--- src/rtl/qq_mem_pkg.sv ---
// qq_mem_pkg: shared constants for the BRAM-backed QuickQ queue.
// Holds output-buffer depth, RAM read latency and the count-width helper.
package qq_mem_pkg;

    localparam int OB_DEPTH = 2;
    localparam int RD_LAT   = 1;

    // Width needed to hold 0..d inclusive.
    function automatic int cnt_w(input int d);
        return $clog2(d) + 1;
    endfunction

endpackage

--- src/rtl/fifo_obuf2.sv ---
// fifo_obuf2: 2-entry output buffer that absorbs RAM read latency.
// Ports: clk, rst_n (sync), flush, push/push_data, pop, head, cnt.
module fifo_obuf2
    import qq_mem_pkg::*;
#(
    parameter int W = 8
) (
    input  logic         clk,
    input  logic         rst_n,
    input  logic         flush,
    input  logic         push,
    input  logic [W-1:0] push_data,
    input  logic         pop,
    output logic [W-1:0] head,
    output logic [1:0]   cnt
);

    logic [W-1:0] mem [OB_DEPTH];
    logic         hd;
    logic         tl;

    // Tail slot sits one past head when one entry is held.
    assign tl   = hd ^ cnt[0];
    assign head = mem[hd];

    always_ff @(posedge clk) begin
        if (!rst_n || flush) begin
            hd  <= 1'b0;
            cnt <= 2'd0;
        end else begin
            if (push) begin
                mem[tl] <= push_data;
            end
            if (pop) begin
                hd <= ~hd;
            end
            cnt <= cnt + 2'(push) - 2'(pop);
        end
    end

endmodule

--- src/rtl/mem2p_fifo_ctrl.sv ---
// mem2p_fifo_ctrl: FIFO controller sequencing an external two-port RAM.
// Ports: clk, rst_n, clr, in_* push side, out_* pop side,
//        ram_* RAM write/read port, count/empty/full status.
module mem2p_fifo_ctrl
    import qq_mem_pkg::*;
#(
    parameter int W = 8,
    parameter int D = 128,
    localparam int DW = $clog2(D)
) (
    input  logic          clk,
    input  logic          rst_n,
    input  logic          clr,
    input  logic          in_valid,
    output logic          in_ready,
    input  logic [W-1:0]  in_data,
    output logic          out_valid,
    input  logic          out_ready,
    output logic [W-1:0]  out_data,
    output logic          ram_we,
    output logic [DW-1:0] ram_waddr,
    output logic [W-1:0]  ram_wdata,
    output logic [DW-1:0] ram_raddr,
    input  logic [W-1:0]  ram_rdata,
    output logic [DW:0]   count,
    output logic          empty,
    output logic          full
);

    localparam int            CW    = cnt_w(D);
    localparam int            OCC_W = $clog2(OB_DEPTH + RD_LAT + 1);
    localparam logic [CW-1:0] CAP   = CW'(D);

    logic [DW-1:0]    wptr;
    logic [DW-1:0]    rptr;
    logic [CW-1:0]    ram_cnt;
    logic             inflight;
    logic [1:0]       ob_cnt;
    logic [OCC_W-1:0] occ;
    logic             flush;
    logic             push_fire;
    logic             pop_fire;
    logic             rd_issue;

    assign flush     = !rst_n || clr;
    assign in_ready  = !flush && (count < CAP);
    assign push_fire = in_valid && in_ready;
    assign out_valid = ob_cnt != 2'd0;
    assign pop_fire  = !flush && out_valid && out_ready;

    // Buffer slots committed after this cycle's pop; a new read is
    // only issued when its return is guaranteed a free slot.
    assign occ = OCC_W'(ob_cnt) + OCC_W'(inflight) - OCC_W'(pop_fire);

    // ram_cnt only counts entries whose write edge has passed, so a
    // read can never hit the address being written this cycle.
    assign rd_issue = !flush && (ram_cnt != '0)
                      && (occ < OCC_W'(OB_DEPTH));

    assign ram_we    = push_fire;
    assign ram_waddr = wptr;
    assign ram_wdata = in_data;
    assign ram_raddr = rptr;

    assign empty = count == '0;
    assign full  = count == CAP;

    always_ff @(posedge clk) begin
        if (!rst_n || clr) begin
            wptr     <= '0;
            rptr     <= '0;
            ram_cnt  <= '0;
            inflight <= 1'b0;
            count    <= '0;
        end else begin
            if (push_fire) begin
                wptr <= wptr + DW'(1);
            end
            if (rd_issue) begin
                rptr <= rptr + DW'(1);
            end
            ram_cnt  <= ram_cnt + CW'(push_fire) - CW'(rd_issue);
            inflight <= rd_issue;
            count    <= count + CW'(push_fire) - CW'(pop_fire);
        end
    end

    // Returning data is dropped while flushing so stale reads vanish.
    fifo_obuf2 #(
        .W (W)
    ) u_obuf (
        .clk       (clk),
        .rst_n     (rst_n),
        .flush     (clr),
        .push      (inflight && !flush),
        .push_data (ram_rdata),
        .pop       (pop_fire),
        .head      (out_data),
        .cnt       (ob_cnt)
    );

endmodule

--- config.mk ---
export PLATFORM = ihp-sg13g2
export DESIGN_NAME = mem2p_fifo_ctrl
export DESIGN_NICKNAME = d
export VERILOG_FILES = /design/src/rtl/qq_mem_pkg.sv /design/src/rtl/fifo_obuf2.sv /design/src/rtl/mem2p_fifo_ctrl.sv
export SDC_FILE = /design/constraint.sdc
export NUM_CORES = 1
export LEC_CHECK = 0
export BUFFER_PORTS_ARGS = -buffer_cell sg13g2_buf_2
export CAP_MARGIN = 10
export CORE_ASPECT_RATIO = 1.5
export CORE_MARGIN = 20
export CORE_UTILIZATION = 24
export DETAILED_ROUTE_END_ITERATION = 12
export MAX_ROUTING_LAYER = Metal4
export PLACE_DENSITY = 0.49
export SLEW_MARGIN = 0
export SYNTH_ARGS = -nofsm -noshare
export SYNTH_HDL_FRONTEND = slang
export SYNTH_SLANG_ARGS = --single-unit
--- constraint.sdc ---
create_clock -name clk -period 2.7 [get_ports clk]
set_clock_uncertainty 0.05 [all_clocks]
set_input_delay 0.405 -clock clk [delete_from_list [all_inputs] [get_ports clk]]
set_output_delay 0.405 -clock clk [all_outputs]
set_load 0.03 [all_outputs]
=== Word level (Yosys, flattened, before mapping) ===
Memories as Yosys holds them, arrays and structs flattened. A register that Yosys moved wholly into a read port is not among the register bits.
Index checks and enable logic that the tools add are counted.

* Add/subtract/negate cells: 10
* Magnitude comparators: 2
* Equal/unequal tests: 1
* Muxes and demuxes: 5
* Bitwise operators: 2
* Reductions and logical operators: 13

{| class="wikitable"
|+ Operator list
! kind !! count
|-
| $add A8 B1 Y8 || 2
|-
| $sub A8 B1 Y8 || 2
|-
| $add A7 B1 Y7 const B || 2
|-
| $eq A8 B8 Y1 const B || 1
|-
| $logic_not A8 Y1 || 1
|-
| $lt A8 B8 Y1 const B || 1
|-
| $reduce_bool A8 Y1 || 1
|-
| $logic_and A1 B1 Y1 || 7
|-
| $mux W1 || 5
|-
| $add A2 B1 Y2 || 2
|-
| $sub A2 B1 Y2 || 2
|-
| $logic_not A1 Y1 || 2
|-
| $lt A2 B2 Y1 const B || 1
|-
| $reduce_bool A2 Y1 || 1
|-
| $logic_or A1 B1 Y1 || 1
|-
| $not A1 Y1 || 1
|-
| $xor A1 B1 Y1 || 1
|}

* Register bits: 34
* Bits in writable memories: 16
* Output and inout port bits: 43
* Memories kept: 1

{| class="wikitable"
|+ Memory list
! name !! depth !! width !! read ports !! clocked after Yosys merged registers in !! wr ports !! RTL line !! text
|-
| u_obuf.mem || 2 || 8 || 1 || 1 || 1 || fifo_obuf2.sv:18 || <nowiki>logic [W-1:0] mem [OB_DEPTH];</nowiki>
|}

=== Depth between registers and ports, before layout ===
Gate-level depths: netlist (run 1).

* Word-level depth: 9
* Gate-level depth with buffers: 8

=== Modules after synthesis ===
From an unflattened synthesis (run 1), not the netlist that was laid out.

* Cell total of the unflattened synthesis: 285
* Area total of the unflattened synthesis: 5092.9 sq um

{| class="wikitable"
|+ By module, submodules not included
! module !! times used !! cells an instance !! area each (sq um) !! seq. area each (sq um)
|-
| mem2p_fifo_ctrl || 1 || 219 || 3447.3 || 1518.7
|-
| fifo_obuf2 || 1 || 66 || 1645.6 || 979.8
|}

=== Least setup slack after synthesis (run 1) ===
Ideal clock, no wire load.

* Kind: input port to flip-flop
* Start: input port clr
* End: register wptr[3] (netlist: ram_waddr[3])
* Library setup time: 0.122 ns
* Arrival: 1.316 ns
* Data required time: 2.528 ns
* Path slack: 1.212 ns
* Stages on the path: 6
* Buffers on the path: 1
* Cells stage by stage: nand2b_2 -> nor2_2 -> buf_1 -> nand4_1 -> xor2_1 -> nor2_1

* Word-level cells in the longest chain between the ends: 4

{| class="wikitable"
|+ Ends and longest elaborated chain
! what !! RTL line !! text
|-
| start: declaration || mem2p_fifo_ctrl.sv:13 || <nowiki>input logic clr,</nowiki>
|-
| $logic_or A1 B1 Y1 || mem2p_fifo_ctrl.sv:45 || <nowiki>assign flush = !rst_n || clr;</nowiki>
|-
| $logic_not A1 Y1 || mem2p_fifo_ctrl.sv:46 || <nowiki>assign in_ready = !flush && (count < CAP);</nowiki>
|-
| $logic_and A1 B1 Y1 || mem2p_fifo_ctrl.sv:46 ||
|-
| $logic_and A1 B1 Y1 || mem2p_fifo_ctrl.sv:47 || <nowiki>assign push_fire = in_valid && in_ready;</nowiki>
|-
| named net ram_we || mem2p_fifo_ctrl.sv:20 || <nowiki>output logic ram_we,</nowiki>
|-
| end signal: assignment || mem2p_fifo_ctrl.sv:77 || <nowiki>wptr <= wptr + DW'(1);</nowiki>
|-
| end: declaration || mem2p_fifo_ctrl.sv:34 || <nowiki>logic [DW-1:0] wptr;</nowiki>
|}

The timed path passes the listed nets, and every way through them passes these cells.
A chain may end at the register's enable or synchronous reset.

=== Worst setup path after layout (run 1) ===
* Start: register count[3]
* End: output port empty

* Word-level cells in the longest chain between the ends: 1

{| class="wikitable"
|+ Ends and longest elaborated chain
! what !! RTL line !! text
|-
| start: declaration || mem2p_fifo_ctrl.sv:25 || <nowiki>output logic [DW:0] count,</nowiki>
|-
| start signal: assignment || mem2p_fifo_ctrl.sv:84 || <nowiki>count <= count + CW'(push_fire) - CW'(pop_fire);</nowiki>
|-
| $logic_not A8 Y1 || mem2p_fifo_ctrl.sv:65 || <nowiki>assign empty = count == '0;</nowiki>
|-
| end: declaration || mem2p_fifo_ctrl.sv:26 || <nowiki>output logic empty,</nowiki>
|}

Every way passes these cells.

==> results of run 1 <==
power by group through the flow:
stage	combinational (mW)	clock [mW]	sequential, mW
3_3_place_gp	0.116	0	1.08
4_1_cts	0.117	0.470	1.07
2_1_floorplan	0.0905	0	1.08
6_report	0.116	0.452	1.07
3_5_place_dp	0.117	0	1.08
5_1_grt	0.128	0.500	1.07
sequential cells by signal, indices dropped and copies added (netlist names), named ones only:
name	flops
u_obuf.cnt	2
u_obuf.hd	1
inflight	1
ram_raddr	7
ram_cnt	8
count	8
u_obuf.mem	16
ram_waddr	7
critical path, cell delays in order, from the launching register on:
cell,delay [ns]
sg13g2_dfrbpq_1,0.25
sg13g2_nor4_1,0.24
sg13g2_inv_1,0.07
sg13g2_nor3_1,0.19
sg13g2_nor2b_1,0.14
sg13g2_buf_2,0.12
area by class of cell:
type | count | area [µm²] | area share [%]
inverter | 6 | 32.7 | 0.542
timing repair buffer | 61 | 528 | 8.76
multi-input combinational | 204 | 2360 | 39.2
tie | 51 | 370 | 6.14
clock buffer | 9 | 212 | 3.52
clock inverter | 5 | 27.2 | 0.451
sequential | 51 | 2500 | 41.4
worst max path at each step:
stage | depth (start not counted) | to
CTS | 5 | empty
global route | 5 | empty
floorplan | 6 | ram_waddr[3]
global placement | 9 | ram_raddr[1]
detailed placement | 9 | ram_raddr[1]
finish | 5 | empty
through the flow:
stage          cell area [µm²]  setup WS, ns  util [%]  power, mW  instances
6_report                  6030          1.06      29.1       1.64        387
5_1_grt                   6030         0.898      29.1       1.70        387
4_1_cts                   6030          1.02      29.1       1.66        387
3_5_place_dp              5790          1.01      28.0       1.20        373
3_3_place_gp              5790          1.02      28.0       1.20        373
2_1_floorplan             5500          1.21         -       1.17        332
cell families (layout without fill, tap and decap cells):
logic type / Yosys count / count (layout)
other cells: 1 / 51
flops: 51 / 51
xor+xnor: 32 / 32
compound gates: 21 / 21
simple gates: 119 / 119
mux: 32 / 32
buf+inv: 26 / 81
cell usage in the layout, fill, tap and decap left out, drive strengths merged, types with 7 or more instances in the layout:
| cell type | Yosys | final |
|---|---|---|
| a21oi | 9 | 9 |
| and2 | 12 | 12 |
| and3 | 7 | 7 |
| buf | 20 | 70 |
| dfrbpq | 51 | 51 |
| inv | 6 | 11 |
| mux2 | 32 | 32 |
| nand2 | 7 | 7 |
| nor2 | 44 | 44 |
| nor3 | 13 | 13 |
| tiehi | 1 | 51 |
| xnor2 | 15 | 15 |
| xor2 | 17 | 17 |
layer usage:
layer | GRT usage (%) | vias up
Metal1 | - | 1148
Metal5 | - | -
Metal2 | 9.55 | 918
Metal4 | 0 | 0
Metal3 | 5.68 | 26
==> run summary, run 1 <==
In this run the critical register-to-register path is captured at ram_raddr[1]. The global-route wire length before repair is 14,400 µm. After synthesis, the largest family of logic cells by area is simple AND/OR/NAND/NOR gates. The number of antenna diodes in the final layout is 0. The internal power consumption is 1.36 mW.

The detailed placer's ending HPWL came out at 7210 µm. The startpoint identified for the worst register-to-register timing path is u_obuf.cnt[1]. The worst setup path category is reg2out. The starting utilization of the core area came out at 24.8%. The required arrival time at the worst endpoint came out at 2.25 ns. For this run, the number of Yosys warnings is 1. The number of cells upsized or downsized after cts came out at 0. The clock power share came out at 27.5%. The number of antenna violations at the first check in global routing is 0. The pre-antenna-repair detailed-routing pass consisted of 6 iterations. The remaining antenna violation count after routing came out at 0. The total number of tap cells is 0.

The post-synthesis area per instance is 18.2 µm². The count of H-tree levels built during CTS came out at 3. The via count of the routed design came out at 2,092.

The filler cell count came out at 1,431. The setup check on the worst reg-to-reg path leaves a slack of 1.19 ns. The total length of routed Metal3 wires is 3980 µm. The area share of the leading cell type in the synthesized netlist is 48.7%. The library cell with the largest summed area after synthesis is sg13g2_dfrbpq_1. The peak supply drop is 2.82 mV. Counting cells, the worst reg-to-reg path comes to 8.

The post-CTS setup buffer count is 0. The CTS tree is done. Net switching is 16.9% of the power. The post-cts hold buffer count is 0. The highest attainable clock frequency came out at 0.609 GHz.

Among all flip-flop cells after synthesis, the most frequent one is sg13g2_dfrbpq_1. The detailed router finished its first iteration with 66 violations. The post-synthesis compound-gate area fraction is 4.10%. Setup repair after global routing left no endpoint under its margin.

The run finished with clean final reports. The layout overhead on the synthesized area is 17.5%. The final layout contains 405 nets. The number of hold violations in the final report came to 0. The power per standard cell area is 272 nW/µm². The mapped netlist covers 5130 µm². In this run the core area contains 46 standard-cell rows. The data arrival time of the worst path is 1.19 ns. The maximum fanout encountered on the critical timing path is 8.

The clock latency on the worst-skew pair is 0.18 ns. The element type at the critical path start is a flop. The via count of the first global-routing pass came out at 2,218. Entering global routing, the biggest net connects 9 pins. After synthesis, the most frequently instantiated cells are 51 x sg13g2_dfrbpq_1, 43 x sg13g2_nor2_1, 30 x sg13g2_mux2_1. The proportion of layout cells with a drive suffix above 1 came out at 17.1%. The fraction of the mapped netlist area in simple logic gates came out at 21.5%. The final-layout worst hold slack came out at 0.268 ns.

Yosys instantiated no cell more often than sg13g2_dfrbpq_1. The number of primary I/O pins came out at 64. By area the synthesized netlist is led by sg13g2_dfrbpq_1 49%, sg13g2_mux2_1 11%, sg13g2_nor2_1 6.1%, sg13g2_xor2_1 4.8%, sg13g2_xnor2_1 4.2%. The part of the cycle the worst path needs came out at 60.8%. After detailed routing, the number of vias per cell comes to 5.41. The number of max-fanout violations in the final report came to 0. The vertical die dimension is 219 µm. The Metal2 routed wirelength after detailed routing came out at 5050 µm. The congestion estimate from routability-driven global placement came to 0.644.

The synthesized instance count is 282. In the routed design, unresolved DRC markers number 0. The overall die area came out at 34,900 µm². The worst relative slew slack is 83.7%. The post-layout minimum cycle time came out at 1.64 ns. The tightest min-delay check is of the reg2reg type. The clock-pin slew reported for the worst setup and hold paths after clock tree synthesis came out at 0.03 ns.

The part of the power in combinational logic came out at 7.1%. The routed wire length came out at 9200 µm. The deepest clock path buffer count is 2. The final-report setup violation count came out at 0. After detailed routing, the average wire length per cell comes to 23.8 µm. In this run, distinct cell masters in the synthesized netlist total 35. The slew of the pin with the lowest slew margin came out at 0.408 ns. The count of buffers added on input and output ports is 47.

The width of the die is 159 µm. The startpoint identified for the worst hold timing path is u_obuf.mem[1][3]. The leftover overflow at the end of global routing is 0.

The parity-gate share of the synthesized area counting xor and xnor cells came out at 9.05%. The multiplexer share of the synthesized area came out at 11.4%. The sequential element share of the synthesized area is 48.7%. For this design the static power due to leakage is 931 nW.

The CTS buffer count is 9. The total length of routed Metal4 wires is 177 µm. The sequential power share is 65.4%.

The core region is 20,700 µm². The overall routing resource usage is 5.14%. The final setup TNS came out at 0 ns.

The number of clock sinks is 51. The worst hold path terminates at u_obuf.mem[1][3]. Tracing the worst setup path back leads to its startpoint at count[3]. The switching power summed over all nets is 276 µW. The highest metal layer carrying signal wires in the routed design is Metal4.

Counting flops and latches in the post-synthesis netlist gives 51. Along the worst hold path, the cell count comes to 1. The clock root buffer is sg13g2_buf_8. The total count of max-transition violations in the final report is 0.

Max-cap violations in this run came to 0. STA classifies the critical path endpoint as a primary output.
No activity file was read; power rests on OpenSTA's default activity.
==> inputs of run 2 (changes only) <==
- PLACE_DENSITY: 0.49 -> 0.51
- clock period: 2.7 -> 1.4 ns (I/O delays scaled with it)
==> run 2 against run 1 <==
Against the previous run:
- non-clock buffer count is 17 higher
- critical endpoint is now ram_cnt[3]
- highest routed layer unchanged
- critical path depth is 2 higher
- count of clock-buffer cells in the layout unchanged
- clock power is 89% higher
- die area unchanged
- routed wire length is 1.6% higher
- first-iteration DRC count grew 24%
- register-to-register slack worse by 1.1 ns
- cell count up 4.4%
- via count increased by 5.3%
- combinational power is 100% higher
- critical path type is now reg2reg
- sequential share of layout area decreased by 1.2 points
==> run summary, run 2 (synthesized netlist as in run 1, its figures left out) <==
The vertical die dimension is 219 µm (unchanged). Commonest cells after routing, fill and taps aside: 54 x sg13g2_buf_2, 51 x sg13g2_tiehi, 49 x sg13g2_dfrbpq_1 (was 51 x sg13g2_dfrbpq_1, 51 x sg13g2_tiehi, 47 x sg13g2_buf_2). The number of standard-cell rows in the floorplan came to 46 (unchanged). The standard cell area after detailed placement came out at 5920 µm² (was 5790 µm²).

The total count of max-transition violations in the final report is 0 (unchanged). The number of primary I/O pins came out at 64 (unchanged). The worst relative slew slack is 88.1% (was 83.7%). The power per standard cell area came out at 507 nW/µm² (was 272 nW/µm²).

The CTS tree was done (unchanged). The flip-flop count of the largest register, all copies and words added came out at 16 (unchanged). The slew of the pin with the lowest slew margin is 0.298 ns (was 0.408 ns). The sequential power share came to 65.5% (was 65.4%). The smallest clock period supported by the final layout is computed as 1.32 ns.

The final weighted congestion of routability-driven global placement came out at 0.640 (was 0.644). The required arrival time at the worst endpoint came to 1.41 ns (was 2.25 ns). The first-pass iteration count of the detailed router came out at 4 (was 6). The clock root buffer is sg13g2_buf_8 (unchanged). The clock-pin slew reported for the worst setup and hold paths after clock tree synthesis is 0.03 ns (about the same). The part of the cycle the worst path needs came out at 94.5%. The number of DRC markers after the initial detailed-route iteration is 82 (was 66). The proportion of layout cells with a drive suffix above 1 is 20.0% (was 17.1%). Top Registers: u_obuf.mem x16, count x8, ram_cnt x8 (unchanged). The total number of tap cells came out at 0 (unchanged). The element type at the critical path start was a flop (unchanged). The via count of the first global-routing pass is 2,310 (was 2,218). The filler cell count was 1,418 (was 1,431). The post-detailed-route DRC marker count is 0 (unchanged). The remaining antenna violation count after routing is 0 (unchanged). The library cell used most frequently in the layout, excluding fill and tap cells, is sg13g2_buf_2.

The endpoint type of the worst setup path is a flop (was primary output). The width of the die is 159 µm (unchanged). The highest attainable clock frequency is 0.756 GHz.

The detail-routed via count per cell came to 5.45 (was 5.41). The clock power share is 27.1% (was 27.5%). The count of max-cap constraint violations came out at 0 (unchanged).

The clock latency on the worst-skew pair came out at 0.17 ns (was 0.18 ns). The placeable core area came out at 20,700 µm² (unchanged). The internal power consumption was 2.63 mW (was 1.36 mW). The count of H-tree levels built during CTS came out at 3 (unchanged). The slowest cell on the critical path is sg13g2_a221oi_1 (was sg13g2_dfrbpq_1). The final-report setup violation count is 0 (unchanged). The via count of the routed design is 2,203 (was 2,092). Outcome: finished clean (unchanged). The worst setup path category was reg2reg (was reg2out). The number of antenna violations at the first check in global routing is 0 (unchanged). The maximum number of pins on one net before global-route repair came out at 9 (unchanged). The final setup TNS is 0 ns (unchanged). Ordered cell list for the critical path: buf_2, and3_1, a21oi_1, a221oi_1, nand3b_1, nor2b_1, mux2_1 (was nor4_1, inv_1, nor3_1, nor2b_1, buf_2). The fraction of power spent switching nets came out at 16.5% (was 16.9%). The data arrival time of the worst path is 1.33 ns (was 1.19 ns). The number of instances on the worst hold path came to 2 (was 1). The number of clock sinks came out at 51 (unchanged). The overall routing resource usage is 5.23% (was 5.14%). The count of input and output buffers came to 47 (unchanged). The starting utilization of the core area is 24.8% (unchanged).

The layout overhead on the synthesized area came out at 21.1% (was 17.5%). The number of hold violations in the final report is 0 (unchanged). The CTS buffer count is 9 (unchanged). The leftover overflow at the end of global routing came out at 0 (unchanged). The total power consumption of the routed design is 3.15 mW (was 1.64 mW).

The overall die area was 34,900 µm² (unchanged). The global-route wire length before repair came to 14,700 µm (was 14,400 µm). The deepest clock path buffer count is 2 (unchanged). The count of inserted antenna diode cells is 0 (unchanged). The register bank with the most flops is u_obuf.mem (unchanged). The part of the power in combinational logic came to 7.4% (was 7.1%). The cell area after layout came to 6220 µm² (was 6030 µm²). The detailed placer's ending HPWL is 7430 µm (was 7210 µm). The worst min-delay path category is in2reg (was reg2reg). The mean routed wirelength per cell came to 23.1 µm (was 23.8 µm). The count of cells along the worst register-to-register path came to 7 (was 8). The leakage component of the power came out at 923 nW (was 931 nW).

The routed wire length is 9350 µm (was 9200 µm). The worst stage delay on the critical path is 0.27 ns (was 0.25 ns). The total number of nets in the final design came out at 422 (was 405). The peak supply drop is 4.74 mV (was 2.82 mV). The number of max-fanout violations in the final report came out at 0 (unchanged). The maximum fanout encountered on the critical timing path is 7 (was 8).

The switching power summed over all nets came to 521 µW (was 276 µW).
==> run 2: changes by cell type in the layout (fill, tap and decap cells not counted), sizes merged <==
cell | previous run | this run
buf | 70 | 87
==> run 2: repair_timing <==
item                                    in CTS  in global routing
setup buffers                                0                  2
hold buffers                                 0                  0
endpoints found under the setup margin       0                 12
resized for setup                            0                  7
==> run 2: worst paths after layout <==
path / startpoint / end / slack (ns)
hold / removal: ram_rdata[3] / u_obuf.mem[0][3] / 0.18
setup / recovery: u_obuf.cnt[0] / ram_cnt[3] / 0.08
setup reg to reg: u_obuf.cnt[0] / ram_cnt[3] / 0.08
hold reg to reg: u_obuf.mem[0][3] / u_obuf.mem[0][3] / 0.27
==> run 2: layout make-up <==
type                    count  area (µm²)  area share (%)
tie cells                  51         370            5.95
repair buffers             78         671            10.8
inverters                   6        32.7           0.525
clock inverters             5        27.2           0.438
flip-flops and latches     51        2500            40.2
multi-input cells         204        2400            38.6
clock buffers               9         212            3.41
==> run 2: power groups by stage <==
| stage | clock network, mW | registers, mW | logic [mW] |
|---|---|---|---|
| after floorplan | 0 | 2.08 | 0.174 |
| after global placement | 0 | 2.08 | 0.228 |
| after detailed placement | 0 | 2.08 | 0.231 |
| after CTS | 0.890 | 2.06 | 0.233 |
| after global routing | 0.946 | 2.07 | 0.255 |
| final | 0.856 | 2.07 | 0.233 |
==> run 2: layer usage <==
layer | wire (µm) | vias up | GRT usage, % | part of all wire (%)
Metal1 | - | 1185 | - | -
Metal2 | 5200 | 983 | 9.81 | 56
Metal5 | 0 | - | - | 0
Metal3 | 3960 | 35 | 5.71 | 42
Metal4 | 186 | 0 | 0.0131 | 2.0
==> run 2: critical path, delay by kind of cell, from the launching register on <==
family | cells | cell delay, ns
AND/OR/NAND/NOR | 3 | 0.36
AO/OA/AOI/OAI | 2 | 0.33
flip-flops | 1 | 0.20
buffers and inverters | 1 | 0.13
multiplexers | 1 | 0.13
==> run 2: per-stage QoR <==
stage               hold slack, ns  utilization [%]  cells  setup slack [ns]
floorplan                    0.249                -    332            0.0620
CTS                          0.167             29.8    402           0.00639
global route                 0.163             30.0    404          -0.00856
detailed placement           0.261             28.6    388            0.0356
finish                       0.182             30.0    404            0.0768
global placement             0.258             28.6    388            0.0526
==> inputs of run 3 (changes only) <==
- PLACE_DENSITY: 0.51 -> 0.49
- clock period: 1.4 -> 1.5 ns (I/O delays scaled with it)
==> run 3 against run 2 <==
Against the previous run:
- cell area decreased by 1.2%
- global-route usage about the same
- register-to-register slack improved by 0.03 ns
- critical path type unchanged
- critical endpoint is now ram_cnt[1]
- largest power group unchanged
- highest routed layer unchanged
==> run summary, run 3 (synthesized netlist as in run 1, its figures left out) <==
The total number of nets in the final design is 418 (was 422). The mean routed wirelength per cell is 23.2 µm (was 23.1 µm). The via count of the first global-routing pass came out at 2,252 (was 2,310). The count of max-cap constraint violations came out at 0 (unchanged). The data arrival time of the worst path was 1.39 ns (was 1.33 ns). The width of the die is 159 µm (unchanged). The peak supply drop was 12.4 mV (was 4.74 mV). Commonest cells after routing, fill and taps aside: 51 x sg13g2_tiehi, 51 x sg13g2_buf_2, 49 x sg13g2_dfrbpq_1 (was 54 x sg13g2_buf_2, 51 x sg13g2_tiehi, 49 x sg13g2_dfrbpq_1).

The number of antenna violations at the first check in global routing is 0 (unchanged). The number of max-fanout violations in the final report came out at 0 (unchanged). The count of cells along the worst register-to-register path is 7 (unchanged). The number of instances on the worst hold path is 2 (unchanged). The CTS buffer count is 9 (unchanged). The number of clock sinks was 51 (unchanged). The standard cell area after detailed placement is 5870 µm² (was 5920 µm²). The reg-to-reg critical path endpoint is ram_cnt[1] (was ram_cnt[3]).

The overall die area came out at 34,900 µm² (unchanged). The detail-routed via count per cell is 5.33 (was 5.45). The worst relative slew slack came to 87.2% (was 88.1%). The overall routing resource usage came to 5.28% (was 5.23%). The deepest clock path buffer count is 2 (unchanged).

The number of primary I/O pins was 64 (unchanged). The element type at the critical path start was a flop (unchanged). Outcome: finished clean (unchanged). The global-route wire length before repair is 14,600 µm (was 14,700 µm). The number of standard-cell rows in the floorplan is 46 (unchanged).

The CTS tree is done (unchanged). The number of hold violations in the final report came out at 0 (unchanged). The worst stage delay on the critical path came to 0.31 ns (was 0.27 ns). The startpoint of the worst-slack reg-to-reg timing path is ram_cnt[3] (was u_obuf.cnt[0]).

The routed wire length is 9280 µm (was 9350 µm). The required arrival time at the worst endpoint is 1.49 ns (was 1.41 ns). The clock latency on the worst-skew pair is 0.18 ns (was 0.17 ns).

The count of input and output buffers came to 47 (unchanged). The highest attainable clock frequency came to 0.717 GHz (was 0.756 GHz). Setup repair after global routing left no endpoint under its margin. The first-pass iteration count of the detailed router is 4 (unchanged). The post-layout minimum cycle time is 1.39 ns (was 1.32 ns).

The critical path buffer and inverter count came out at 1 (unchanged). The slew of the pin with the lowest slew margin came out at 0.321 ns (was 0.298 ns). The slowest cell on the critical path was sg13g2_nor4_1 (was sg13g2_a221oi_1). The total number of tap cells came to 0 (unchanged).

The power per standard cell area is 479 nW/µm² (was 507 nW/µm²). The family of cells with the greatest summed delay on the critical path is simple AND/OR/NAND/NOR gates (unchanged). The leftover overflow at the end of global routing came out at 0 (unchanged). The worst min-delay path category is in2reg (unchanged). The proportion of layout cells with a drive suffix above 1 is 18.5% (was 20.0%). The internal reg-to-reg setup slack is 0.11 ns (was 0.08 ns). The via count of the routed design is 2,130 (was 2,203). The leakage component of the power is 925 nW (was 923 nW). The remaining antenna violation count after routing came out at 0 (unchanged). The layout overhead on the synthesized area came out at 19.7% (was 21.1%). The register bank with the most flops was u_obuf.mem (unchanged). The vertical die dimension is 219 µm (unchanged). The maximum number of pins on one net before global-route repair is 9 (unchanged). The clock-pin slew reported for the worst setup and hold paths after clock tree synthesis came out at 0.03 ns (about the same). The total count of max-transition violations in the final report came out at 0 (unchanged). The number of DRC markers after the initial detailed-route iteration came to 38 (was 82). Ordered cell list for the critical path: nor4_1, and3_1, nor3_2, buf_2, mux2_2, xnor2_1, nor2_1 (was buf_2, and3_1, a21oi_1, a221oi_1, nand3b_1, nor2b_1, mux2_1). The final setup TNS was 0 ns (unchanged). The clock root buffer was sg13g2_buf_8 (unchanged).

The flip-flop count of the largest register, all copies and words added came out at 16 (unchanged). The placeable core area was 20,700 µm² (unchanged). The worst setup path category is reg2reg (unchanged). The count of inserted antenna diode cells is 0 (unchanged). The startpoint of the most critical hold path is ram_rdata[5] (was ram_rdata[3]). The part of the cycle the worst path needs is 93.0% (was 94.5%).

The starting utilization of the core area is 24.8% (unchanged). The count of H-tree levels built during CTS was 3 (unchanged). The maximum fanout encountered on the critical timing path came out at 4 (was 7). The endpoint type of the worst setup path is a flop (unchanged). The detailed placer's ending HPWL came out at 7330 µm (was 7430 µm). The final-report setup violation count came out at 0 (unchanged). The final weighted congestion of routability-driven global placement came to 0.640 (about the same). The cell area after layout is 6150 µm² (was 6220 µm²). Top Registers: u_obuf.mem x16, count x8, ram_cnt x8 (unchanged). The post-detailed-route DRC marker count is 0 (unchanged). The destination of the worst hold path was u_obuf.mem[0][5] (was u_obuf.mem[0][3]).
[run 3: cell count changes in the layout (fill, tap and decap cells not counted), sizes merged]
cell and change:
buf -4
[run 3: worst max-delay path by stage]
stage,from,end,slack [ns],cells after the start
6_report,ram_cnt[3],ram_cnt[1],0.11,7
2_1_floorplan,count[7],ram_waddr[3],0.16,6
3_3_place_gp,out_ready,ram_cnt[1],0.01,8
4_1_cts,u_obuf.cnt[1],ram_cnt[1],0.04,7
5_1_grt,inflight,ram_cnt[1],0.006,7
3_5_place_dp,clr,ram_cnt[1],0.04,8
[run 3: area by class of cell]
| class | instances | area [µm²] |
|---|---|---|
| clock inverters | 5 | 27.2 |
| multi-input cells | 204 | 2370 |
| clock buffers | 9 | 212 |
| fillers | 1426 | 14600 |
| inverters | 6 | 32.7 |
| tie cells | 51 | 370 |
| flip-flops and latches | 51 | 2500 |
| repair buffers | 74 | 630 |
[run 3: repair_timing]
item,CTS,global route
resized for setup,0,5
endpoints found under the hold margin,0,0
hold buffers,0,0
setup endpoints to repair,0,8
setup buffers,0,3
[run 3: metrics by stage]
step / total power [mW] / utilization, % / worst slack (ns) / cells / hold WS (ns)
2_1_floorplan: 2.10 / - / 0.162 / 332 / 0.249
3_3_place_gp: 2.16 / 28.3 / 0.0128 / 383 / 0.258
3_5_place_dp: 2.16 / 28.3 / 0.0352 / 383 / 0.260
4_1_cts: 2.99 / 29.5 / 0.0369 / 397 / 0.177
5_1_grt: 3.05 / 29.7 / 0.00559 / 400 / 0.173
6_report: 2.95 / 29.7 / 0.105 / 400 / 0.194
[run 3: where the power goes]
group          internal [mW]  total, mW  switching, mW
combinational         0.0922      0.211          0.118
sequential              1.91       1.93         0.0190
clock                  0.452      0.807          0.354
total                   2.45       2.95          0.491
[run 3: per-layer routing]
layer   vias to the layer above  GRT usage, %  wire length [µm]  part of all wire [%]
Metal1                     1173             -                 -                     -
Metal2                      934          10.0              5300                    57
Metal3                       23          5.66              3870                    42
Metal4                        0             0               107                   1.2
Metal5                        -             -                 0                     0
[run 3: worst reg2reg max path: stages (launching register included)]
cell and delay [ns]:
sg13g2_dfrbpq_1 0.20, sg13g2_nor4_1 0.31, sg13g2_and3_1 0.20, sg13g2_nor3_2 0.04, sg13g2_buf_2 0.11, sg13g2_mux2_2 0.15, sg13g2_xnor2_1 0.10, sg13g2_nor2_1 0.09
